The PDK used here is ASAP7 with modified .lib files: the timing, capacitance and power values were changed, while the .lef, .gds and wire RC files are unchanged. All results below are for the modified .lib, and differ from what the original PDK gives.

### config.mk
export PLATFORM = asap7
export DESIGN_NAME = tdc_accumulator
export DESIGN_NICKNAME = d
export VERILOG_FILES = /design/src/rtl/tdc_acc_pkg.sv /design/src/rtl/tdc_acc_channel.sv /design/src/rtl/tdc_accumulator.sv
export SDC_FILE = /design/constraint.sdc
export NUM_CORES = 1
export LEC_CHECK = 0
export BC_NLDM_LIB_FILES = /design/modified/asap7sc7p5t_AO_RVT_FF_nldm_211120.lib /design/modified/asap7sc7p5t_INVBUF_RVT_FF_nldm_220122.lib /design/modified/asap7sc7p5t_OA_RVT_FF_nldm_211120.lib /design/modified/asap7sc7p5t_SIMPLE_RVT_FF_nldm_211120.lib /design/modified/asap7sc7p5t_SEQ_RVT_FF_nldm_220123.lib
export BUFFER_PORTS_ARGS = -buffer_cell BUFx4_ASAP7_75t_R
export CORE_ASPECT_RATIO = 1.2
export CORE_MARGIN = 0.5
export CORE_UTILIZATION = 35
export CORNER = BC
export CTS_CLUSTER_SIZE = 25
export DETAILED_ROUTE_END_ITERATION = 12
export GPL_TIMING_DRIVEN = 0
export REMOVE_ABC_BUFFERS = 1
export SLEW_MARGIN = 20
export SYNTH_ARGS = -nofsm -noshare
export SYNTH_HDL_FRONTEND = slang
export SYNTH_HIERARCHICAL = 1
export SYNTH_MINIMUM_KEEP_SIZE = 0
export SYNTH_SLANG_ARGS = --single-unit
export TNS_END_PERCENT = 1
### constraint.sdc
# times in ps, capacitances in fF
create_clock -name clk -period 420 [get_ports clk]
set_clock_uncertainty 5 [all_clocks]
set_input_delay 0 -clock clk [delete_from_list [all_inputs] [get_ports clk]]
set_output_delay 0 -clock clk [all_outputs]
set_load 0.5 [all_outputs]
### src/rtl/tdc_acc_pkg.sv
// tdc_acc_pkg: default widths plus saturating-add and mean/sum selection helpers shared by the accumulator
package tdc_acc_pkg;
  localparam int DATA_W_DEF = 16;
  localparam int CNT_W_DEF = 10;
  localparam int ACC_W_DEF = 20;
  localparam int SHIFT_W = 5;
  localparam int MAX_W = 64;
  function automatic logic [MAX_W-1:0] sat_add(input logic [MAX_W-1:0] sum, input logic [MAX_W-1:0] sample, input int acc_w);
    logic [MAX_W-1:0] s, lim;
    s = sum + sample;
    lim = (MAX_W'(1) << acc_w) - MAX_W'(1);
    // {ovf, value} packed in the low acc_w+1 bits so callers can take it with one size cast
    return s > lim ? (lim | (MAX_W'(1) << acc_w)) : s;
  endfunction
  function automatic logic [MAX_W-1:0] apply_mode(input logic [MAX_W-1:0] sum, input logic [SHIFT_W-1:0] shift, input logic mean);
    return mean ? sum >> shift : sum;
  endfunction
endpackage

### src/rtl/tdc_acc_channel.sv
// tdc_acc_channel: one channel's frame counter, saturating sum and latched config; en=accepted sample, done=frame completes this cycle with res_* final values
module tdc_acc_channel
  import tdc_acc_pkg::*;
#(
  parameter int DATA_W = DATA_W_DEF,
  parameter int CNT_W = CNT_W_DEF,
  parameter int ACC_W = ACC_W_DEF
) (
  input  logic               clk,
  input  logic               rst,
  input  logic               clr,
  input  logic               en,
  input  logic [DATA_W-1:0]  data,
  input  logic [CNT_W-1:0]   cfg_len,
  input  logic [SHIFT_W-1:0] cfg_shift,
  input  logic               cfg_mean,
  output logic               done,
  output logic [ACC_W-1:0]   res_sum,
  output logic               res_ovf,
  output logic [SHIFT_W-1:0] res_shift,
  output logic               res_mean
);
  logic [CNT_W-1:0] cnt, len, l;
  logic [ACC_W-1:0] sum, sum_a;
  logic [SHIFT_W-1:0] shift;
  logic ovf, mean, first, last, ovf_a;
  // the first sample of a frame uses live cfg_* so an N=1 frame completes without waiting for the latch
  always_comb begin
    first = cnt == '0;
    l = first ? (cfg_len == '0 ? CNT_W'(1) : cfg_len) : len;
    {ovf_a, sum_a} = (ACC_W+1)'(sat_add(MAX_W'(sum), MAX_W'(data), ACC_W));
    last = cnt + CNT_W'(1) == l;
    done = en && last;
    res_sum = sum_a;
    res_ovf = ovf || ovf_a;
    res_shift = first ? cfg_shift : shift;
    res_mean = first ? cfg_mean : mean;
  end
  always_ff @(posedge clk) begin
    if (rst || clr) begin
      cnt <= '0;
      sum <= '0;
      ovf <= 1'b0;
    end else if (en) begin
      cnt <= last ? '0 : cnt + CNT_W'(1);
      sum <= last ? '0 : sum_a;
      ovf <= !last && res_ovf;
    end
  end
  always_ff @(posedge clk) begin
    if (en && first) begin
      len <= l;
      shift <= cfg_shift;
      mean <= cfg_mean;
    end
  end
endmodule

### src/rtl/tdc_accumulator.sv
// tdc_accumulator: NUM_CH-channel frame accumulator; in_* samples with cfg_* frame setup, out_* one-cycle tagged sum/mean result with saturation flag
module tdc_accumulator
  import tdc_acc_pkg::*;
#(
  parameter int DATA_W = DATA_W_DEF,
  parameter int CNT_W = CNT_W_DEF,
  parameter int ACC_W = ACC_W_DEF,
  parameter int NUM_CH = 4,
  parameter int CH_W = NUM_CH > 1 ? $clog2(NUM_CH) : 1
) (
  input  logic               clk,
  input  logic               rst,
  input  logic               clr,
  input  logic               in_valid,
  input  logic [CH_W-1:0]    in_ch,
  input  logic [DATA_W-1:0]  in_data,
  input  logic [CNT_W-1:0]   cfg_len,
  input  logic [SHIFT_W-1:0] cfg_shift,
  input  logic               cfg_mean,
  output logic               out_valid,
  output logic [CH_W-1:0]    out_ch,
  output logic [ACC_W-1:0]   out_data,
  output logic               out_ovf
);
  logic accept, sel_ovf, sel_mean;
  logic [NUM_CH-1:0] en, done, res_ovf, res_mean;
  logic [ACC_W-1:0] res_sum [NUM_CH];
  logic [SHIFT_W-1:0] res_shift [NUM_CH];
  logic [CH_W-1:0] sel_ch;
  logic [ACC_W-1:0] sel_sum;
  logic [SHIFT_W-1:0] sel_shift;
  assign accept = in_valid && !clr && {1'b0, in_ch} < (CH_W+1)'(NUM_CH);
  for (genvar i = 0; i < NUM_CH; i++) begin : g_ch
    assign en[i] = accept && in_ch == CH_W'(i);
    tdc_acc_channel #(.DATA_W(DATA_W), .CNT_W(CNT_W), .ACC_W(ACC_W)) u_ch (
      .clk(clk), .rst(rst), .clr(clr), .en(en[i]), .data(in_data),
      .cfg_len(cfg_len), .cfg_shift(cfg_shift), .cfg_mean(cfg_mean),
      .done(done[i]), .res_sum(res_sum[i]), .res_ovf(res_ovf[i]),
      .res_shift(res_shift[i]), .res_mean(res_mean[i])
    );
  end
  // only the channel that took this cycle's sample can complete, so done is one-hot or zero
  always_comb begin
    sel_ch = '0;
    sel_sum = '0;
    sel_ovf = 1'b0;
    sel_shift = '0;
    sel_mean = 1'b0;
    for (int i = 0; i < NUM_CH; i++) begin
      if (done[i]) begin
        sel_ch = CH_W'(i);
        sel_sum = res_sum[i];
        sel_ovf = res_ovf[i];
        sel_shift = res_shift[i];
        sel_mean = res_mean[i];
      end
    end
  end
  always_ff @(posedge clk) begin
    if (rst) begin
      out_valid <= 1'b0;
      out_ch <= '0;
      out_data <= '0;
      out_ovf <= 1'b0;
    end else begin
      out_valid <= |done;
      if (|done) begin
        out_ch <= sel_ch;
        out_data <= ACC_W'(apply_mode(MAX_W'(sel_sum), sel_shift, sel_mean));
        out_ovf <= sel_ovf;
      end
    end
  end
endmodule

### asap7_excerpts/config.mk
# From asap7/config.mk (excerpt)
# A value set with ?= is a default, which the design's own settings replace.
export DONT_USE_CELLS          = *x1p*_ASAP7* *xp*_ASAP7*
export DONT_USE_CELLS          += SDF* ICG*
export IO_PLACER_H             ?= M4
export IO_PLACER_V             ?= M5
export PLACE_DENSITY ?= 0.60
export MIN_ROUTING_LAYER       ?= M2
export MIN_CLK_ROUTING_LAYER   ?= M4
export MAX_ROUTING_LAYER       ?= M7
### asap7_excerpts/tech.lef
# From asap7/lef/asap7_tech_1x_201209.lef (excerpt)
LAYER M2
  TYPE ROUTING ;
  DIRECTION HORIZONTAL ;
  WIDTH 0.018 ;
  PITCH 0.045 0.036 ;
END M2
LAYER M3
  TYPE ROUTING ;
  DIRECTION VERTICAL ;
  PITCH 0.036 ;
  WIDTH 0.018 ;
END M3
LAYER M4
  TYPE ROUTING ;
  DIRECTION HORIZONTAL ;
  PITCH 0.048 ;
  WIDTH 0.024 ;
END M4
LAYER M5
  TYPE ROUTING ;
  DIRECTION VERTICAL ;
  PITCH 0.048 ;
  WIDTH 0.024 ;
END M5
LAYER M6
  TYPE ROUTING ;
  DIRECTION HORIZONTAL ;
  PITCH 0.064 ;
  WIDTH 0.032 ;
END M6
LAYER M7
  TYPE ROUTING ;
  DIRECTION VERTICAL ;
  PITCH 0.064 ;
  WIDTH 0.032 ;
  TYPE ROUTING ;
  DIRECTION VERTICAL ;
END M7
# From asap7/lef/asap7sc7p5t_28_R_1x_220121a.lef (excerpt)
SITE asap7sc7p5t
  CLASS CORE ;
  SIZE 0.054 BY 0.270 ;
END asap7sc7p5t
### asap7_excerpts/setRC.tcl
# From asap7/setRC.tcl (excerpt)
# Resistance in kohm and capacitance in fF, per um of wire. Final timing uses extracted values instead.
set_layer_rc -layer M2 -resistance 4.62311E-02 -capacitance 1.84542E-01
set_layer_rc -layer M3 -resistance 3.63251E-02 -capacitance 1.53955E-01
set_layer_rc -layer M4 -resistance 2.03083E-02 -capacitance 1.89434E-01
set_layer_rc -layer M5 -resistance 1.93005E-02 -capacitance 1.71593E-01
set_layer_rc -layer M6 -resistance 1.18619E-02 -capacitance 1.76146E-01
set_layer_rc -layer M7 -resistance 1.25311E-02 -capacitance 1.47030E-01
set_wire_rc -signal -resistance 3.23151E-02 -capacitance 1.73323E-01
set_wire_rc -clock -resistance 5.13971E-02 -capacitance 1.44549E-01
### asap7_excerpts/modified/cells.lib
/* Modified .lib (not the original ASAP7 values) */
/* Excerpt of the modified library that the flow read. It holds, for a selection of cell families,
   the type with the most total area after synthesis of the first run. Some cells of the worst setup
   path after layout of the first run are included. Some of that path's arcs have their delay table,
   with only the index points near the path's slews and loads. Where several tables fit an arc's
   edges, the slowest sets its delay; tables that set no delay on this path are left out. Further
   tables are examples, with their first few index points only. All files have the units and
   conditions of the first. Everything else is left out. */
/* /design/modified/asap7sc7p5t_AO_RVT_FF_nldm_211120.lib (modified) */
library (asap7sc7p5t_AO_RVT_FF_nldm_211120) {
  delay_model : table_lookup;
  capacitive_load_unit (1,ff);
  leakage_power_unit : "1pW";
  time_unit : "1ps";
  voltage_unit : "1V";
  nom_voltage : 0.77;
  lu_table_template (delay_template_7x7_x1) {
    variable_1 : input_net_transition;
    variable_2 : total_output_net_capacitance;
  }
  power_lut_template (power_template_7x7_x1) {
    variable_1 : input_transition_time;
    variable_2 : total_output_net_capacitance;
  }
  cell (AO21x1_ASAP7_75t_R) {
    area : 0.08748;
    leakage_power () {
      value : 209.959;
    }
    pin (Y) {
      direction : output;
      function : "(A1 * A2) + (B)";
      internal_power () {
        related_pin : "B";
        when : "(!A1 * !A2)";
        rise_power (power_template_7x7_x1) {
          index_1 ("5, 10");
          index_2 ("0.72, 1.44");
          values ( \
            "0.260337, 0.272584", \
            "0.247836, 0.257914" \
          );
        }
      }
    }
    pin (A1) {
      direction : input;
      capacitance : 0.576607;
      rise_capacitance : 0.576607;
      fall_capacitance : 0.568785;
    }
    pin (A2) {
      direction : input;
      capacitance : 0.589781;
      rise_capacitance : 0.589781;
      fall_capacitance : 0.589621;
    }
    pin (B) {
      direction : input;
      capacitance : 0.590051;
      rise_capacitance : 0.582941;
      fall_capacitance : 0.590051;
    }
  }
  cell (AO221x1_ASAP7_75t_R) {
    area : 0.1458;
    pin (Y) {
      direction : output;
      function : "(A1 * A2) + (B1 * B2) + (C)";
      timing () {
        related_pin : "B1";
        timing_sense : positive_unate;
        timing_type : combinational;
        when : "(A1 * !A2 * B2 * !C)";
        cell_fall (delay_template_7x7_x1) {
          index_1 ("10, 20");
          index_2 ("0.72, 1.44, 2.88, 5.76");
          values ( \
            "13.7183, 15.455, 18.3408, 23.3606", \
            "15.6284, 17.3509, 20.2369, 25.2103" \
          );
        }
      }
    }
    pin (A1) {
      direction : input;
      capacitance : 0.48769;
      rise_capacitance : 0.480698;
      fall_capacitance : 0.48769;
    }
    pin (A2) {
      direction : input;
      capacitance : 0.455897;
      rise_capacitance : 0.453252;
      fall_capacitance : 0.455897;
    }
    pin (B1) {
      direction : input;
      capacitance : 0.530505;
      rise_capacitance : 0.530492;
      fall_capacitance : 0.530505;
    }
    pin (B2) {
      direction : input;
      capacitance : 0.499955;
      rise_capacitance : 0.499955;
      fall_capacitance : 0.495235;
    }
    pin (C) {
      direction : input;
      capacitance : 0.497003;
      rise_capacitance : 0.48982;
      fall_capacitance : 0.497003;
    }
  }
}
/* /design/modified/asap7sc7p5t_INVBUF_RVT_FF_nldm_220122.lib (modified) */
library (asap7sc7p5t_INVBUF_RVT_FF_nldm_211120) {
  lu_table_template (delay_template_7x7_x1) {
    variable_1 : input_net_transition;
    variable_2 : total_output_net_capacitance;
  }
  cell (BUFx2_ASAP7_75t_R) {
    area : 0.0729;
    leakage_power () {
      value : 222.665;
    }
    pin (Y) {
      direction : output;
      function : "A";
    }
    pin (A) {
      direction : input;
      capacitance : 0.582812;
      rise_capacitance : 0.582812;
      fall_capacitance : 0.582473;
    }
  }
  cell (BUFx6f_ASAP7_75t_R) {
    area : 0.1458;
    pin (Y) {
      direction : output;
      function : "A";
      timing () {
        related_pin : "A";
        timing_sense : positive_unate;
        timing_type : combinational;
        cell_fall (delay_template_7x7_x1) {
          index_1 ("10, 20, 40");
          index_2 ("2.88, 5.76");
          values ( \
            "13.8997, 15.5835", \
            "17.0982, 18.8081", \
            "21.6889, 23.4936" \
          );
        }
      }
    }
    pin (A) {
      direction : input;
      capacitance : 1.34649;
      rise_capacitance : 1.34649;
      fall_capacitance : 1.34292;
    }
  }
  cell (INVx1_ASAP7_75t_R) {
    area : 0.04374;
    leakage_power () {
      value : 59.3615;
    }
    pin (Y) {
      direction : output;
      function : "!A";
    }
    pin (A) {
      direction : input;
      capacitance : 0.895668;
      rise_capacitance : 0.895618;
      fall_capacitance : 0.895668;
    }
  }
  cell (INVx2_ASAP7_75t_R) {
    area : 0.05832;
    pin (Y) {
      direction : output;
      function : "!A";
      timing () {
        related_pin : "A";
        timing_sense : negative_unate;
        timing_type : combinational;
        cell_rise (delay_template_7x7_x1) {
          index_1 ("10, 20, 40");
          index_2 ("1.44, 2.88");
          values ( \
            "5.21028, 7.07929", \
            "6.85493, 9.34821", \
            "9.11174, 12.4094" \
          );
        }
      }
    }
    pin (A) {
      direction : input;
      capacitance : 1.72979;
      rise_capacitance : 1.72853;
      fall_capacitance : 1.72979;
    }
  }
}
/* /design/modified/asap7sc7p5t_OA_RVT_FF_nldm_211120.lib (modified) */
library (asap7sc7p5t_OA_RVT_FF_nldm_211120) {
  lu_table_template (delay_template_7x7_x1) {
    variable_1 : input_net_transition;
    variable_2 : total_output_net_capacitance;
  }
  cell (OAI21x1_ASAP7_75t_R) {
    area : 0.11664;
    leakage_power () {
      value : 194.138;
    }
    pin (Y) {
      direction : output;
      function : "(!A1 * !A2) + (!B)";
      timing () {
        related_pin : "A1";
        timing_sense : negative_unate;
        timing_type : combinational;
        cell_rise (delay_template_7x7_x1) {
          index_1 ("5, 10");
          index_2 ("0.72, 1.44, 2.88");
          values ( \
            "6.25176, 7.82283, 10.8625", \
            "7.48621, 9.03263, 12.0816" \
          );
        }
      }
    }
    pin (A1) {
      direction : input;
      capacitance : 1.37552;
      rise_capacitance : 1.37552;
      fall_capacitance : 1.35966;
    }
    pin (A2) {
      direction : input;
      capacitance : 1.1976;
      rise_capacitance : 1.19615;
      fall_capacitance : 1.1976;
    }
    pin (B) {
      direction : input;
      capacitance : 1.53057;
      rise_capacitance : 1.52988;
      fall_capacitance : 1.53057;
    }
  }
}
/* /design/modified/asap7sc7p5t_SIMPLE_RVT_FF_nldm_211120.lib (modified) */
library (asap7sc7p5t_SIMPLE_RVT_FF_nldm_250407) {
  lu_table_template (delay_template_7x7) {
    variable_1 : input_net_transition;
    variable_2 : total_output_net_capacitance;
  }
  power_lut_template (power_template_7x7) {
    variable_1 : input_transition_time;
    variable_2 : total_output_net_capacitance;
  }
  cell (AND2x2_ASAP7_75t_R) {
    area : 0.08748;
    cell_leakage_power : 125.204;
    leakage_power () {
      value : 125.204;
    }
    pin (Y) {
      direction : output;
      function : "(A * B)";
    }
    pin (A) {
      direction : input;
      capacitance : 0.51463;
      rise_capacitance : 0.51463;
      fall_capacitance : 0.504355;
    }
    pin (B) {
      direction : input;
      capacitance : 0.52508;
      rise_capacitance : 0.524286;
      fall_capacitance : 0.52508;
    }
  }
  cell (AND5x2_ASAP7_75t_R) {
    area : 0.2916;
    pin (Y) {
      direction : output;
      function : "(A * B * C * D * E)";
      timing () {
        related_pin : "D";
        timing_sense : positive_unate;
        timing_type : combinational;
        cell_rise (delay_template_7x7) {
          index_1 ("5, 10, 20, 40");
          index_2 ("5.76, 11.52, 23.04");
          values ( \
            "41.0582, 51.4986, 70.0839", \
            "42.2286, 52.6603, 71.2711", \
            "44.0587, 54.4938, 73.1066", \
            "46.8339, 57.3355, 75.9313" \
          );
        }
      }
    }
    pin (A) {
      direction : input;
      capacitance : 0.988833;
      rise_capacitance : 0.985785;
      fall_capacitance : 0.988833;
    }
    pin (B) {
      direction : input;
      capacitance : 0.945126;
      rise_capacitance : 0.945126;
      fall_capacitance : 0.916907;
    }
    pin (C) {
      direction : input;
      capacitance : 0.974055;
      rise_capacitance : 0.974055;
      fall_capacitance : 0.94559;
    }
    pin (D) {
      direction : input;
      capacitance : 0.943752;
      rise_capacitance : 0.943752;
      fall_capacitance : 0.912048;
    }
    pin (E) {
      direction : input;
      capacitance : 0.933087;
      rise_capacitance : 0.933087;
      fall_capacitance : 0.901348;
    }
  }
  cell (MAJx2_ASAP7_75t_R) {
    area : 0.13122;
    cell_leakage_power : 195.927;
    leakage_power () {
      value : 195.927;
    }
    pin (Y) {
      direction : output;
      function : "(A * B) + (A * C) + (B * C)";
      timing () {
        related_pin : "A";
        timing_sense : positive_unate;
        timing_type : combinational;
        cell_rise (delay_template_7x7) {
          index_1 ("5, 10, 20");
          index_2 ("1.44, 2.88, 5.76");
          values ( \
            "12.5593, 14.5024, 17.8265", \
            "13.6509, 15.591, 18.907", \
            "15.8102, 17.7445, 21.0527" \
          );
        }
      }
    }
    pin (A) {
      direction : input;
      capacitance : 0.792107;
      rise_capacitance : 0.792107;
      fall_capacitance : 0.79174;
    }
    pin (B) {
      direction : input;
      capacitance : 1.50084;
      rise_capacitance : 1.48758;
      fall_capacitance : 1.50084;
    }
    pin (C) {
      direction : input;
      capacitance : 1.29247;
      rise_capacitance : 1.28941;
      fall_capacitance : 1.29247;
    }
  }
  cell (NAND2x1_ASAP7_75t_R) {
    area : 0.08748;
    cell_leakage_power : 181.827;
    leakage_power () {
      value : 181.827;
    }
    pin (Y) {
      direction : output;
      function : "(!A) + (!B)";
      timing () {
        related_pin : "A";
        timing_sense : negative_unate;
        timing_type : combinational;
        cell_rise (delay_template_7x7) {
          index_1 ("5, 10");
          index_2 ("0.72, 1.44, 2.88");
          values ( \
            "5.73866, 7.22033, 10.1005", \
            "6.95155, 8.44207, 11.3418" \
          );
        }
      }
    }
    pin (A) {
      direction : input;
      capacitance : 0.992662;
      rise_capacitance : 0.992662;
      fall_capacitance : 0.961685;
    }
    pin (B) {
      direction : input;
      capacitance : 0.994106;
      rise_capacitance : 0.992625;
      fall_capacitance : 0.994106;
    }
  }
  cell (NOR2x1_ASAP7_75t_R) {
    area : 0.08748;
    cell_leakage_power : 104.59;
    leakage_power () {
      value : 104.59;
    }
    pin (Y) {
      direction : output;
      function : "(!A * !B)";
    }
    pin (A) {
      direction : input;
      capacitance : 1.53611;
      rise_capacitance : 1.48438;
      fall_capacitance : 1.53611;
    }
    pin (B) {
      direction : input;
      capacitance : 1.55691;
      rise_capacitance : 1.55691;
      fall_capacitance : 1.55414;
    }
  }
  cell (NOR2x2_ASAP7_75t_R) {
    area : 0.1458;
    pin (Y) {
      direction : output;
      function : "(!A * !B)";
      timing () {
        related_pin : "A";
        timing_sense : negative_unate;
        timing_type : combinational;
        cell_fall (delay_template_7x7) {
          index_1 ("20, 40, 80");
          index_2 ("1.44, 2.88, 5.76");
          values ( \
            "10.3941, 12.6294, 16.3813", \
            "13.3642, 16.3042, 21.1724", \
            "17.3985, 21.1961, 27.602" \
          );
        }
      }
    }
    pin (A) {
      direction : input;
      capacitance : 2.97272;
      rise_capacitance : 2.87468;
      fall_capacitance : 2.97272;
    }
    pin (B) {
      direction : input;
      capacitance : 3.13948;
      rise_capacitance : 3.13948;
      fall_capacitance : 3.13353;
    }
  }
  cell (OR2x2_ASAP7_75t_R) {
    area : 0.08748;
    cell_leakage_power : 185.83;
    leakage_power () {
      value : 185.83;
    }
    pin (Y) {
      direction : output;
      function : "(A) + (B)";
    }
    pin (A) {
      direction : input;
      capacitance : 0.72339;
      rise_capacitance : 0.707504;
      fall_capacitance : 0.72339;
    }
    pin (B) {
      direction : input;
      capacitance : 0.720773;
      rise_capacitance : 0.720773;
      fall_capacitance : 0.720053;
    }
  }
  cell (OR3x1_ASAP7_75t_R) {
    area : 0.08748;
    pin (Y) {
      direction : output;
      function : "(A) + (B) + (C)";
      timing () {
        related_pin : "C";
        timing_sense : positive_unate;
        timing_type : combinational;
        cell_fall (delay_template_7x7) {
          index_1 ("5, 10, 20");
          index_2 ("1.44, 2.88, 5.76");
          values ( \
            "28.7866, 34.2811, 43.8027", \
            "29.9262, 35.4193, 44.9479", \
            "32.1075, 37.6031, 47.14" \
          );
        }
      }
    }
    pin (A) {
      direction : input;
      capacitance : 0.823656;
      rise_capacitance : 0.823656;
      fall_capacitance : 0.822108;
    }
    pin (B) {
      direction : input;
      capacitance : 0.772616;
      rise_capacitance : 0.75784;
      fall_capacitance : 0.772616;
    }
    pin (C) {
      direction : input;
      capacitance : 0.814298;
      rise_capacitance : 0.797785;
      fall_capacitance : 0.814298;
    }
  }
  cell (XNOR2x2_ASAP7_75t_R) {
    area : 0.16038;
    cell_leakage_power : 333.428;
    leakage_power () {
      value : 333.428;
    }
    pin (Y) {
      direction : output;
      function : "(A * B) + (!A * !B)";
      timing () {
        related_pin : "B";
        timing_sense : non_unate;
        timing_type : combinational;
        cell_rise (delay_template_7x7) {
          index_1 ("10, 20");
          index_2 ("1.44, 2.88, 5.76");
          values ( \
            "22.8354, 25.2148, 29.4851", \
            "25.6014, 27.9794, 32.2529" \
          );
        }
      }
      internal_power () {
        related_pin : "B";
        rise_power (power_template_7x7) {
          index_1 ("5, 10");
          index_2 ("1.44, 2.88");
          values ( \
            "1.39657, 1.41861", \
            "1.38323, 1.40395" \
          );
        }
      }
    }
    pin (A) {
      direction : input;
      capacitance : 1.38527;
      rise_capacitance : 1.37706;
      fall_capacitance : 1.38527;
    }
    pin (B) {
      direction : input;
      capacitance : 1.29836;
      rise_capacitance : 1.29836;
      fall_capacitance : 1.17532;
    }
  }
}
/* /design/modified/asap7sc7p5t_SEQ_RVT_FF_nldm_220123.lib (modified) */
library (asap7sc7p5t_SEQ_RVT_FF_nldm_220123) {
  lu_table_template (delay_template_7x7) {
    variable_1 : input_net_transition;
    variable_2 : total_output_net_capacitance;
  }
  power_lut_template (passive_power_template_7x1) {
    variable_1 : input_transition_time;
  }
  cell (DFFHQNx1_ASAP7_75t_R) {
    area : 0.2916;
    leakage_power () {
      value : 429.489;
    }
    pin (QN) {
      direction : output;
      function : "IQN";
    }
    pin (CLK) {
      direction : input;
      capacitance : 0.668173;
      rise_capacitance : 0.662335;
      fall_capacitance : 0.668173;
      internal_power () {
        when : "(!D * !QN)";
        fall_power (passive_power_template_7x1) {
          index_1 ("5, 10, 20");
          values ( \
            "1.02191, 1.01366, 1.00632" \
          );
        }
      }
    }
    pin (D) {
      direction : input;
      capacitance : 0.795328;
      rise_capacitance : 0.795328;
      fall_capacitance : 0.792648;
    }
    ff (IQN,IQNN) {
      clocked_on : "CLK";
      next_state : "!D";
    }
  }
  cell (DFFHQNx2_ASAP7_75t_R) {
    area : 0.30618;
    pin (QN) {
      direction : output;
      function : "IQN";
      timing () {
        related_pin : "CLK";
        timing_sense : non_unate;
        timing_type : rising_edge;
        cell_fall (delay_template_7x7) {
          index_1 ("10, 20");
          index_2 ("2.88, 5.76");
          values ( \
            "40.9836, 46.8551", \
            "43.4437, 49.3146" \
          );
        }
      }
    }
    pin (CLK) {
      direction : input;
      capacitance : 0.668108;
      rise_capacitance : 0.662291;
      fall_capacitance : 0.668108;
    }
    pin (D) {
      direction : input;
      capacitance : 0.795588;
      rise_capacitance : 0.795588;
      fall_capacitance : 0.792873;
    }
    ff (IQN,IQNN) {
      clocked_on : "CLK";
      next_state : "!D";
    }
  }
}
The following results are with the modified .lib, not the original.
======== Use of the excerpt's cells after synthesis of the first run ========
instances and area
  cell              number  area of all instances (µm²)
  DFFHQNx1          212     61.819
  AO21x1            253     22.132
  XNOR2x2           124     19.887
  NOR2x1            143     12.510
  AND2x2            136     11.897
  NAND2x1           136     11.897
  OR2x2             110     9.623
  INVx1             205     8.967
  OR3x1             91      7.961
  BUFx2             96      6.998
  OAI21x1           53      6.182
  AO221x1           30      4.374
  BUFx6f            17      2.479
  MAJx2             16      2.100
  AND5x2            4       1.166
  NOR2x2            5       0.729
  INVx2             1       0.058
  other types (33)  631     78.834
  total             2,263   269.613

======== Worst setup path after layout of the first run, arc by arc ========
Loads are pin plus wire capacitance. Wire resistance can move a delay away from a plain table lookup.
launch
  kind .................................... reg2reg
  launch clock arrival .................... 68.1 ps
arc by arc
  cell      timing arc  transitions   wire delay to the input (ps)  input slew (ps)  fanout  output load (fF)  arc delay (ps)
  DFFHQNx2  CLK -> QN   rise -> fall  0.0                           18.3             4       3.51              44.0
  OR5x2     D -> Y      fall -> fall  0.7                           21.2             5       4.28              60.9
  OR4x1     C -> Y      fall -> fall  0.6                           29.1             1       1.41              41.0
  XNOR2x2   B -> Y      fall -> rise  0.1                           18.3             2       2.09              26.1
  XNOR2x2   A -> Y      rise -> fall  0.2                           11.5             2       2.80              29.9
  AOI211x1  B -> Y      fall -> rise  0.3                           12.8             2       1.93              10.7
  AND5x2    D -> Y      rise -> rise  0.2                           16.4             2       7.33              44.9
  NOR2x2    A -> Y      rise -> fall  3.8                           38.9             4       3.63              17.3
  AND3x4    C -> Y      fall -> fall  0.2                           19.5             6       6.79              32.3
  BUFx6f    A -> Y      fall -> fall  0.7                           16.6             1       1.33              15.1
  AOI22x1   A2 -> Y     fall -> rise  0.1                           5.0              3       5.07              12.9
  BUFx6f    A -> Y      rise -> rise  1.2                           26.2             6       12.91             21.7
  NOR2x2    B -> Y      rise -> fall  1.0                           18.8             3       2.51              10.2
  OR3x1     C -> Y      fall -> fall  0.2                           14.0             2       1.92              32.5
  AND3x1    A -> Y      fall -> fall  0.3                           20.0             2       1.55              19.0
  OR3x1     B -> Y      fall -> fall  0.1                           11.9             1       0.94              27.7
  AO221x1   B1 -> Y     fall -> fall  0.1                           12.8             1       1.89              16.8
  INVx2     A -> Y      fall -> rise  0.2                           10.8             1       0.84              4.5
end of the path
  arrival ................................. 545.7 ps
  data required time ...................... 473.9 ps
  setup slack ............................. -71.8 ps

The following results are with the modified .lib, not the original.
==> results.json, run 1 <==
{
  "status": "complete, but fails checks",
  "violations": "negative setup slack",
  "peakVddDrop_mv": 5.24,
  "multi_input_area_um2": 191,
  "grt_remaining_overflow": 0,
  "hold_violations": 0,
  "place_hpwl_mm": 4.86,
  "drt-initial-drc-count": 565,
  "place_inst": 2471,
  "grt_pass1_vias": 20000,
  "fin_cells": 2695,
  "rows": 112,
  "fmaxAchievable_mhz": 2030,
  "clkSinkCount": 212,
  "clkTransAtPathRegs_ps": 19,
  "rsz0062_at_grt": "true",
  "max_cap_viol_count": 0,
  "setup_viol_count_final": 20,
  "start_util_pct": 35.3,
  "ys_ff_latch": 212,
  "ys_seq_area_share_pct": 22.9,
  "grt_max_degree": 29,
  "min_period_ps": 492,
  "synth_flop_cell": "DFFHQNx1",
  "hp-class": "in2reg",
  "synth_area_um2": 270,
  "numCtsBuffers": 14,
  "die_area_um2": 827,
  "arrival_ps": 546,
  "dr.pass1.iters": 4,
  "maxSlewViolCount": 0,
  "routed_wl_mm": 7.59,
  "fp.coreArea_um2": 764,
  "n_fill_cell": 3717,
  "relSlewSlack_pct": 50.5,
  "ys_types": 50,
  "pwr-share-seq_pct": 43.2,
  "final_util_pct": 39.0,
  "final_common_cell": "AO21x1",
  "antenna-diode-count": 0,
  "switchingPower_uw": 606,
  "power_density_nw_per_um2": 9640,
  "cts.path.max_buffers": 3,
  "io_buffers": 61,
  "remaining_drc_errors": 0,
  "async_flop_share_pct": 0,
  "tightest_slew_ps": 158,
  "crit_path_end_kind": "register",
  "post_drt_via_cell_ratio": 8.32,
  "start_kind": "register",
  "critPathMaxFanout": 6,
  "post_drt_wl_per_cell_um": 2.81,
  "path_class": "reg2reg",
  "syn_avg_cell_area_um2": 0.119,
  "cts_root_buf": "BUFx8",
  "cp.required_ps": 474,
  "ys.warnings.count": 36,
  "layout_setup_ws_ps": -71.8,
  "syn-instance-count": 2263,
  "die_y_um": 31.4,
  "grt_pass1_wl_mm": 11.2,
  "regArea_um2": 62.0,
  "final_cell_mix": "AO21x1 (249), INVx1 (202), DFFHQNx1 (197)",
  "drive_gt1_share_pct": 37.7,
  "power_frac_clock_pct": 39.0,
  "nets": 2450,
  "swShare_pct": 21.1,
  "cts_tree": "built",
  "leakage_uw": 0.493,
  "total_power_uw": 2880,
  "h-tree-depth": 1,
  "syn_to_final_growth_pct": 10.7,
  "track_usage_pct": 10.6,
  "p_comb_share_pct": 17.9,
  "routabilityCongestion": 0.597,
  "p_int_uw": 2270,
  "fin_crit_sh_pct": 117,
  "pin_count": 62,
  "clk-insertion-delay-late_ps": 68,
  "die_w_um": 26.3,
  "vias": 22400,
  "antenna_left": 0
}
-- power by group through the flow --
stage               clock, µW  sequential, µW  combinational, µW
global route             1150            1240                529
global placement            0            1280                440
floorplan                   0            1280                363
finish                   1120            1240                514
detailed placement          0            1280                443
CTS                      1120            1240                510
-- path summary, 6_finish.rpt --
check	slack, ps	start	endpoint	cells after the start
worst min register to register	29	g_ch[3].u_ch/len[0]	g_ch[3].u_ch/len[0]	1
worst max register to register	-72	g_ch[1].u_ch/cnt[0]	out_data[12]	17
worst min-delay path	2	cfg_len[1]	g_ch[2].u_ch/len[1]	5
worst max-delay path	-72	g_ch[1].u_ch/cnt[0]	out_data[12]	17
-- Yosys cell counts, types with 8 or more instances --
cell type	number	area, µm²
BUFx2	96	7.00
AND3x1	79	6.91
AOI21x1	18	2.10
OA22x2	8	1.17
NAND3x1	16	2.57
BUFx4f	9	1.05
AOI221x1	9	1.84
AO221x1	30	4.37
NOR3x1	9	1.44
OAI21x1	53	6.18
OA21x2	54	5.51
INVx1	205	8.97
NOR2x1	143	12.5
AOI211x1	17	2.97
NAND2x1	136	11.9
AO31x2	8	1.87
AND2x2	136	11.9
MAJx2	16	2.10
AO22x1	59	7.74
OR4x1	23	2.35
OR3x1	91	7.96
AND4x1	64	6.53
XOR2x2	24	3.85
DFFHQNx1	212	61.8
OR2x2	110	9.62
XNOR2x2	124	19.9
OA211x2	45	5.25
AO32x1	106	12.4
AND5x1	12	1.40
BUFx6f	17	2.48
OA31x2	10	2.19
AO21x1	253	22.1
BUFx3	11	0.962
-- state kept, by name (all words and copies together), names as in the netlist --
name and cells:
g_ch.u_ch/shift 20, g_ch.u_ch/sum 80, out_ch 2, out_valid 1, g_ch.u_ch/ovf 4, out_data 20
g_ch.u_ch/len 40, g_ch.u_ch/mean 4, g_ch.u_ch/cnt 40, out_ovf 1
-- critical path, cell delays in order, from the launching register on --
cell      delay, ps
DFFHQNx2         44
OR5x2            61
OR4x1            41
XNOR2x2          26
XNOR2x2          30
AOI211x1         11
AND5x2           45
NOR2x2           17
AND3x4           32
BUFx6f           15
AOI22x1          13
BUFx6f           22
NOR2x2           10
OR3x1            33
AND3x1           19
OR3x1            28
AO221x1          17
INVx2             5
-- per-stage QoR --
step	TNS [ps]	cell area [µm²]	hold WS, ps	setup slack [ps]
2_1_floorplan	-5279	258	-9.99	-274
3_3_place_gp	-8239	272	18.3	-408
3_5_place_dp	-8225	272	18.2	-406
4_1_cts	-1043	297	0.172	-61.4
5_1_grt	-1338	298	0.429	-78.2
6_report	-1206	298	2.26	-71.8
-- final cells by class --
class,instances,share of cell area (%)
clock buffers,19,1.84
clock inverters,3,0.181
inverters,206,3.06
multi-input cells,1722,64.0
flip-flops and latches,212,20.8
well taps,281,2.75
repair buffers,251,7.42
repair inverters,1,0.0195
-- timing repair --
| item | in CTS | in global routing |
|---|---|---|
| pin swaps | 46 | 26 |
| setup buffers | 70 | 6 |
| gates cloned | 13 | 0 |
| gates resized for setup | 75 | 7 |
| endpoints found under the hold margin | 129 | 5 |
| endpoints found under the setup margin | 24 | 21 |
| hold buffers | 110 | 3 |
-- routing by layer --
| layer | vias to the layer above | routed length [µm] | GRT usage, % |
|---|---|---|---|
| M6 | 0 | 8 | 0 |
| M5 | 3 | 243 | 2.37 |
| M3 | 1481 | 4000 | 23.8 |
| M4 | 154 | 675 | 1.61 |
| M1 | 8426 | - | - |
| M2 | 12400 | 2660 | 23.0 |
| M7 | - | 0 | 0 |
-- cell families after synthesis --
kind of cell / count (synthesis) / synth area share (%)
AND/OR/NAND/NOR: 836 / 28.9
buffers and inverters: 340 / 7.71
XOR/XNOR: 152 / 9.06
flip-flops: 212 / 22.9
adder cells (fa/ha/maj): 20 / 1.08
AO/OA/AOI/OAI: 703 / 30.3
Power figures use the tool's default switching activity.
==> run 2, diff against run 1 <==
--- a/config.mk
+++ b/config.mk
@@ -5,6 +5,7 @@
 export SDC_FILE = /design/constraint.sdc
 export NUM_CORES = 1
 export LEC_CHECK = 0
+export ABC_AREA = 1
 export BC_NLDM_LIB_FILES = /design/modified/asap7sc7p5t_AO_RVT_FF_nldm_211120.lib /design/modified/asap7sc7p5t_INVBUF_RVT_FF_nldm_220122.lib /design/modified/asap7sc7p5t_OA_RVT_FF_nldm_211120.lib /design/modified/asap7sc7p5t_SIMPLE_RVT_FF_nldm_211120.lib /design/modified/asap7sc7p5t_SEQ_RVT_FF_nldm_220123.lib
 export BUFFER_PORTS_ARGS = -buffer_cell BUFx4_ASAP7_75t_R
 export CORE_ASPECT_RATIO = 1.2
@@ -14,7 +15,6 @@
 export CTS_CLUSTER_SIZE = 25
 export DETAILED_ROUTE_END_ITERATION = 12
 export GPL_TIMING_DRIVEN = 0
-export REMOVE_ABC_BUFFERS = 1
 export SLEW_MARGIN = 20
 export SYNTH_ARGS = -nofsm -noshare
 export SYNTH_HDL_FRONTEND = slang
The following results are with the modified .lib, not the original.
==> results.json, run 2 <==
{
  "grt_pass1_wl_mm": 12.3,
  "largest_reg_flops": 80,
  "die_w_um": 29.4,
  "syn_to_final_growth_pct": 9.77,
  "grt_max_degree": 20,
  "antenna-diode-count": 0,
  "clk-insertion-delay-late_ps": 72,
  "cts.path.max_buffers": 3,
  "ys_ff_latch": 212,
  "post_drt_wl_per_cell_um": 2.19,
  "syn_avg_cell_area_um2": 0.109,
  "status": "finished clean",
  "path_class": "reg2reg",
  "hp-class": "in2reg",
  "largest_register": "g_ch.u_ch/sum",
  "crit_path_end_kind": "register",
  "pin_count": 62,
  "leakage_uw": 0.635,
  "fin_crit_sh_pct": 96.4,
  "ys_seq_area_share_pct": 18.2,
  "critPathMaxFanout": 10,
  "clkTransAtPathRegs_ps": 17,
  "synth_flop_cell": "DFFHQNx1",
  "cts_tree": "built",
  "arrival_ps": 459,
  "tightest_slew_ps": 62.6,
  "die_y_um": 35.1,
  "rows": 126,
  "clkSinkCount": 212,
  "final_cell_mix": "NAND2x1 (826), INVx1 (458), AOI21x1 (438)",
  "nets": 3389,
  "vias": 25300,
  "async_flop_share_pct": 0,
  "ys_types": 38,
  "cp.required_ps": 474,
  "drive_gt1_share_pct": 17.4,
  "track_usage_pct": 9.40,
  "synth.most_common_cell": "NAND2x1",
  "m3_length_mm": 4.42,
  "dr.pass1.iters": 4,
  "routabilityCongestion": 0.599,
  "yosys.area.top_type": "NAND2x1",
  "yosys-top-cells-count": "NAND2x1 (826), INVx1 (460), AOI21x1 (438)",
  "peakVddDrop_mv": 4.83,
  "cp_slowest_stage_delay_ps": 47,
  "synth.top_cell.area_share_pct": 21.3,
  "hold_violations": 0,
  "start_util_pct": 35.2,
  "r2r_setup_slack_ps": 15,
  "netlist_top_cells_area": "NAND2x1 (21%), DFFHQNx1 (18%), AOI21x1 (15%)",
  "remaining_drc_errors": 0,
  "syn-instance-count": 3123,
  "ys.warnings.count": 36,
  "total_power_uw": 3040,
  "relSlewSlack_pct": 80.4,
  "grt_pass1_vias": 22900,
  "post_drt_via_cell_ratio": 6.89,
  "dp_slack_ps": -5.88,
  "wl_m2_mm": 3.19,
  "antenna_left": 0,
  "cts_root_buf": "BUFx8",
  "min_period_ps": 405,
  "fp.coreArea_um2": 966,
  "drt-initial-drc-count": 285,
  "grt_remaining_overflow": 0,
  "fmaxAchievable_mhz": 2470,
  "layout_setup_ws_ps": 15.0,
  "max_cap_viol_count": 0,
  "start_kind": "register",
  "synth_area_um2": 340,
  "power_density_nw_per_um2": 8140,
  "final_util_pct": 38.6,
  "setup_viol_count_final": 0,
  "io_buffers": 61,
  "slowest_stage": "DFFHQNx2",
  "numCtsBuffers": 16,
  "largest_registers": "g_ch.u_ch/sum (80), g_ch.u_ch/cnt (40), g_ch.u_ch/len (40)",
  "cp_common_cell": "NAND2x1",
  "final_common_cell": "NAND2x1",
  "maxSlewViolCount": 0,
  "place_hpwl_mm": 6.34,
  "synth_fp_nets": 3165,
  "routed_wl_mm": 8.06,
  "die_area_um2": 1030,
  "wl_m4_um": 375,
  "h-tree-depth": 1
}
[run 2: layer usage]
metal / track usage [%] / part of all wire [%] / up-vias
M1: - / - / 10400
M5: 0.860 / 0.94 / 0
M6: 0 / 0 / 0
M3: 21.8 / 55 / 742
M2: 21.2 / 40 / 14100
M7: 0 / 0 / -
M4: 0.923 / 4.7 / 74
[run 2: layout make-up]
class                           instances  area (µm²)
Clock inverter                          5       0.423
Buffer                                126        13.0
Inverter                              490        22.1
Multi-Input combinational cell       2295         243
Tap cell                              316        9.21
Sequential cell                       212        62.0
Timing Repair Buffer                  206        17.0
Clock buffer                           23        6.01
Fill cell                            5241         593
[run 2: worst max-delay path, delay by kind of cell (launching register included)]
family	cells	cell delay, ps
AND/OR/NAND/NOR	12	155
buffers and inverters	8	116
AO/OA/AOI/OAI	5	58
flip-flops	1	47
[run 2: what timing repair did]
item,4_1_cts,5_1_grt
pin swaps,0,2
hold buffers,133,0
resized for setup,4,24
hold endpoints to repair,212,0
setup buffers,1,11
setup endpoints to repair,2,19
[run 2: cell families (layout without fill, tap and decap cells)]
family,count (synthesis),count (layout),share of synthesized area (%)
simple gates,1240,1240,35.6
xor+xnor,72,72,3.42
flops,212,212,18.2
compound gates,979,979,32.3
fa+ha+maj,4,4,0.240
buf+inv,616,850,10.2
[run 2: per-stage QoR]
stage / cell area [µm²] / hold WS, ps / cells / TNS (ps)
after floorplan: 340 / -4.27 / 3123 / 0
after global placement: 355 / 19.2 / 3500 / -14.2
after detailed placement: 355 / 19.1 / 3500 / -12.2
after CTS: 372 / 0.159 / 3662 / 0
after global routing: 373 / 3.29 / 3673 / -0.00239
final: 373 / 4.77 / 3673 / 0
[run 2: final timing paths]
kind / startpoint / to / cells past startpoint
setup / recovery: g_ch[1].u_ch/cnt[0] / out_data[17] / 25
hold / removal: in_data[15] / g_ch[1].u_ch/sum[17] / 10
setup reg to reg: g_ch[1].u_ch/cnt[0] / out_data[17] / 25
hold reg to reg: out_data[18] / out_data[18] / 1
[run 2: report_power, final]
group          leakage, µW  switching (µW)  total, µW  internal (µW)
Clock               0.0158             375       1200            822
Sequential          0.0991            56.0       1240           1190
Combinational        0.520             264        599            335
Total                0.635             694       3040           2340
==> run 3, diff against run 2 <==
--- a/config.mk
+++ b/config.mk
@@ -15,7 +15,7 @@
 export CTS_CLUSTER_SIZE = 25
 export DETAILED_ROUTE_END_ITERATION = 12
 export GPL_TIMING_DRIVEN = 0
-export SLEW_MARGIN = 20
+export PLACE_DENSITY = 0.6
 export SYNTH_ARGS = -nofsm -noshare
 export SYNTH_HDL_FRONTEND = slang
 export SYNTH_HIERARCHICAL = 1
==> constraint.sdc (replaced) <==
# times in ps, capacitances in fF
create_clock -name clk -period 390 [get_ports clk]
set_clock_uncertainty 5 [all_clocks]
set_input_delay 0 -clock clk [delete_from_list [all_inputs] [get_ports clk]]
set_output_delay 0 -clock clk [all_outputs]
set_load 0.5 [all_outputs]
The following results are with the modified .lib, not the original.
==> results.json, run 3 (same netlist as run 2, synthesis figures left out) <==
{
  "status": "finished clean",
  "wl_m4_um": 381,
  "layout_setup_ws_ps": 11.9,
  "drive_gt1_share_pct": 19.3,
  "crit_chain": "NAND2x1 -> INVx1 -> NAND3x2 -> INVx1 -> AO21x1 -> NAND3x1 -> NAND2x1 -> NAND3x1 -> AOI211x1 -> NAND2x2 -> NOR2x1 -> NAND2x1 -> INVx2 -> BUFx6f -> BUFx4f -> NAND2x1 -> OAI21x1 -> BUFx3 -> AOI21x1 -> INVx1 -> AOI21x1 -> AND2x4 -> OA21x2",
  "largest_reg_flops": 80,
  "cts.path.max_buffers": 3,
  "hp-class": "in2reg",
  "max_cap_viol_count": 0,
  "final_common_cell": "NAND2x1",
  "die_area_um2": 1030,
  "start_util_pct": 35.2,
  "peakVddDrop_mv": 5.21,
  "vias": 25700,
  "nets": 3455,
  "cts_root_buf": "BUFx8",
  "setup_viol_count_final": 0,
  "rsz0062_at_grt": "true",
  "syn_to_final_growth_pct": 11.8,
  "post_drt_via_cell_ratio": 6.89,
  "pin_count": 62,
  "clkTransAtPathRegs_ps": 16,
  "remaining_drc_errors": 0,
  "arrival_ps": 435,
  "dr.pass1.iters": 4,
  "fp.coreArea_um2": 966,
  "clk-insertion-delay-late_ps": 71,
  "min_period_ps": 378,
  "wl_m2_mm": 3.20,
  "crit_path_end_kind": "register",
  "leakage_uw": 0.664,
  "tightest_slew_ps": 66.8,
  "cp_slowest_stage_delay_ps": 44,
  "numCtsBuffers": 16,
  "routed_wl_mm": 8.15,
  "start_kind": "register",
  "fmaxAchievable_mhz": 2640,
  "routabilityCongestion": 0.599,
  "final_cell_mix": "NAND2x1 (825), INVx1 (454), AOI21x1 (438)",
  "grt_remaining_overflow": 0,
  "grt_pass1_wl_mm": 12.4,
  "place_hpwl_mm": 6.34,
  "antenna-diode-count": 0,
  "path_class": "reg2reg",
  "whs_ps": 5.33,
  "dp_slack_ps": -35.9,
  "relSlewSlack_pct": 79.1,
  "cts_tree": "built",
  "r2r_setup_slack_ps": 12,
  "slowest_stage": "DFFHQNx1",
  "grt_max_degree": 20,
  "finalSetupTns_ps": 0,
  "post_drt_wl_per_cell_um": 2.18,
  "fin_crit_sh_pct": 97.0,
  "cp_common_cell": "NAND2x1",
  "h-tree-depth": 1,
  "rows": 126,
  "critPathMaxFanout": 10,
  "io_buffers": 61,
  "antenna_left": 0,
  "maxSlewViolCount": 0,
  "final_util_pct": 39.3,
  "m3_length_mm": 4.49,
  "die_y_um": 35.1,
  "place_inst": 3500,
  "grt_pass1_vias": 23000,
  "fin_cells": 3739,
  "cp.required_ps": 447,
  "drt-initial-drc-count": 304,
  "hold_violations": 0,
  "track_usage_pct": 9.44,
  "largest_register": "g_ch.u_ch/sum",
  "power_density_nw_per_um2": 8610,
  "clkSinkCount": 212,
  "die_w_um": 29.4,
  "largest_registers": "g_ch.u_ch/sum (80), g_ch.u_ch/cnt (40), g_ch.u_ch/len (40)"
}
[run 3: final timing paths]
path | to | from | cells past startpoint
setup / recovery | out_data[16] | g_ch[3].u_ch/cnt[9] | 23
hold / removal | g_ch[1].u_ch/sum[17] | in_data[15] | 10
setup reg to reg | out_data[16] | g_ch[3].u_ch/cnt[9] | 23
hold reg to reg | out_data[18] | out_data[18] | 1
[run 3: cell type report]
| class | instances | area [µm²] |
|---|---|---|
| fill | 5242 | 586 |
| multi-input combinational | 2295 | 244 |
| sequential | 212 | 62.0 |
| timing repair buffer | 272 | 22.8 |
| inverter | 490 | 22.2 |
| buffer | 126 | 13.6 |
| tap | 316 | 9.21 |
| clock buffer | 23 | 6.01 |
| clock inverter | 5 | 0.423 |
[run 3: timing repair]
action | 4_1_cts | 5_1_grt
pin swaps | 4 | 20
hold endpoints to repair | 212 | 0
setup buffers | 19 | 55
resized for setup | 40 | 29
hold buffers | 133 | 0
gates cloned | 0 | 4
endpoints found under the setup margin | 20 | 20
[run 3: routing by layer]
layer,vias to the layer above,track usage [%],share of wire [%]
M3,787,22.0,55
M7,-,0,0
M5,0,0.883,0.97
M1,10500,-,-
M2,14400,21.2,39
M4,72,0.904,4.7
M6,0,0,0
[run 3: critical path: cells and delay by family (launching register included)]
kind	cells	cell delay, ps
and+or+nand+nor	10	131
buffers and inverters	7	101
AOI/OAI and AO/OA	6	76
DFF	1	44
[run 3: through the flow]
| step | cell area (µm²) | total power, µW |
|---|---|---|
| after floorplan | 340 | 1850 |
| after global placement | 355 | 1950 |
| after detailed placement | 355 | 1950 |
| after CTS | 374 | 3280 |
| after global routing | 380 | 3330 |
| final | 380 | 3270 |
[run 3: report_power, final]
group	total, µW	internal, µW	switching, µW	leakage, µW
Combinational	647	362	284	0.549
Clock	1290	885	403	0.0158
Sequential	1340	1280	60.3	0.0995
Total	3270	2520	747	0.664
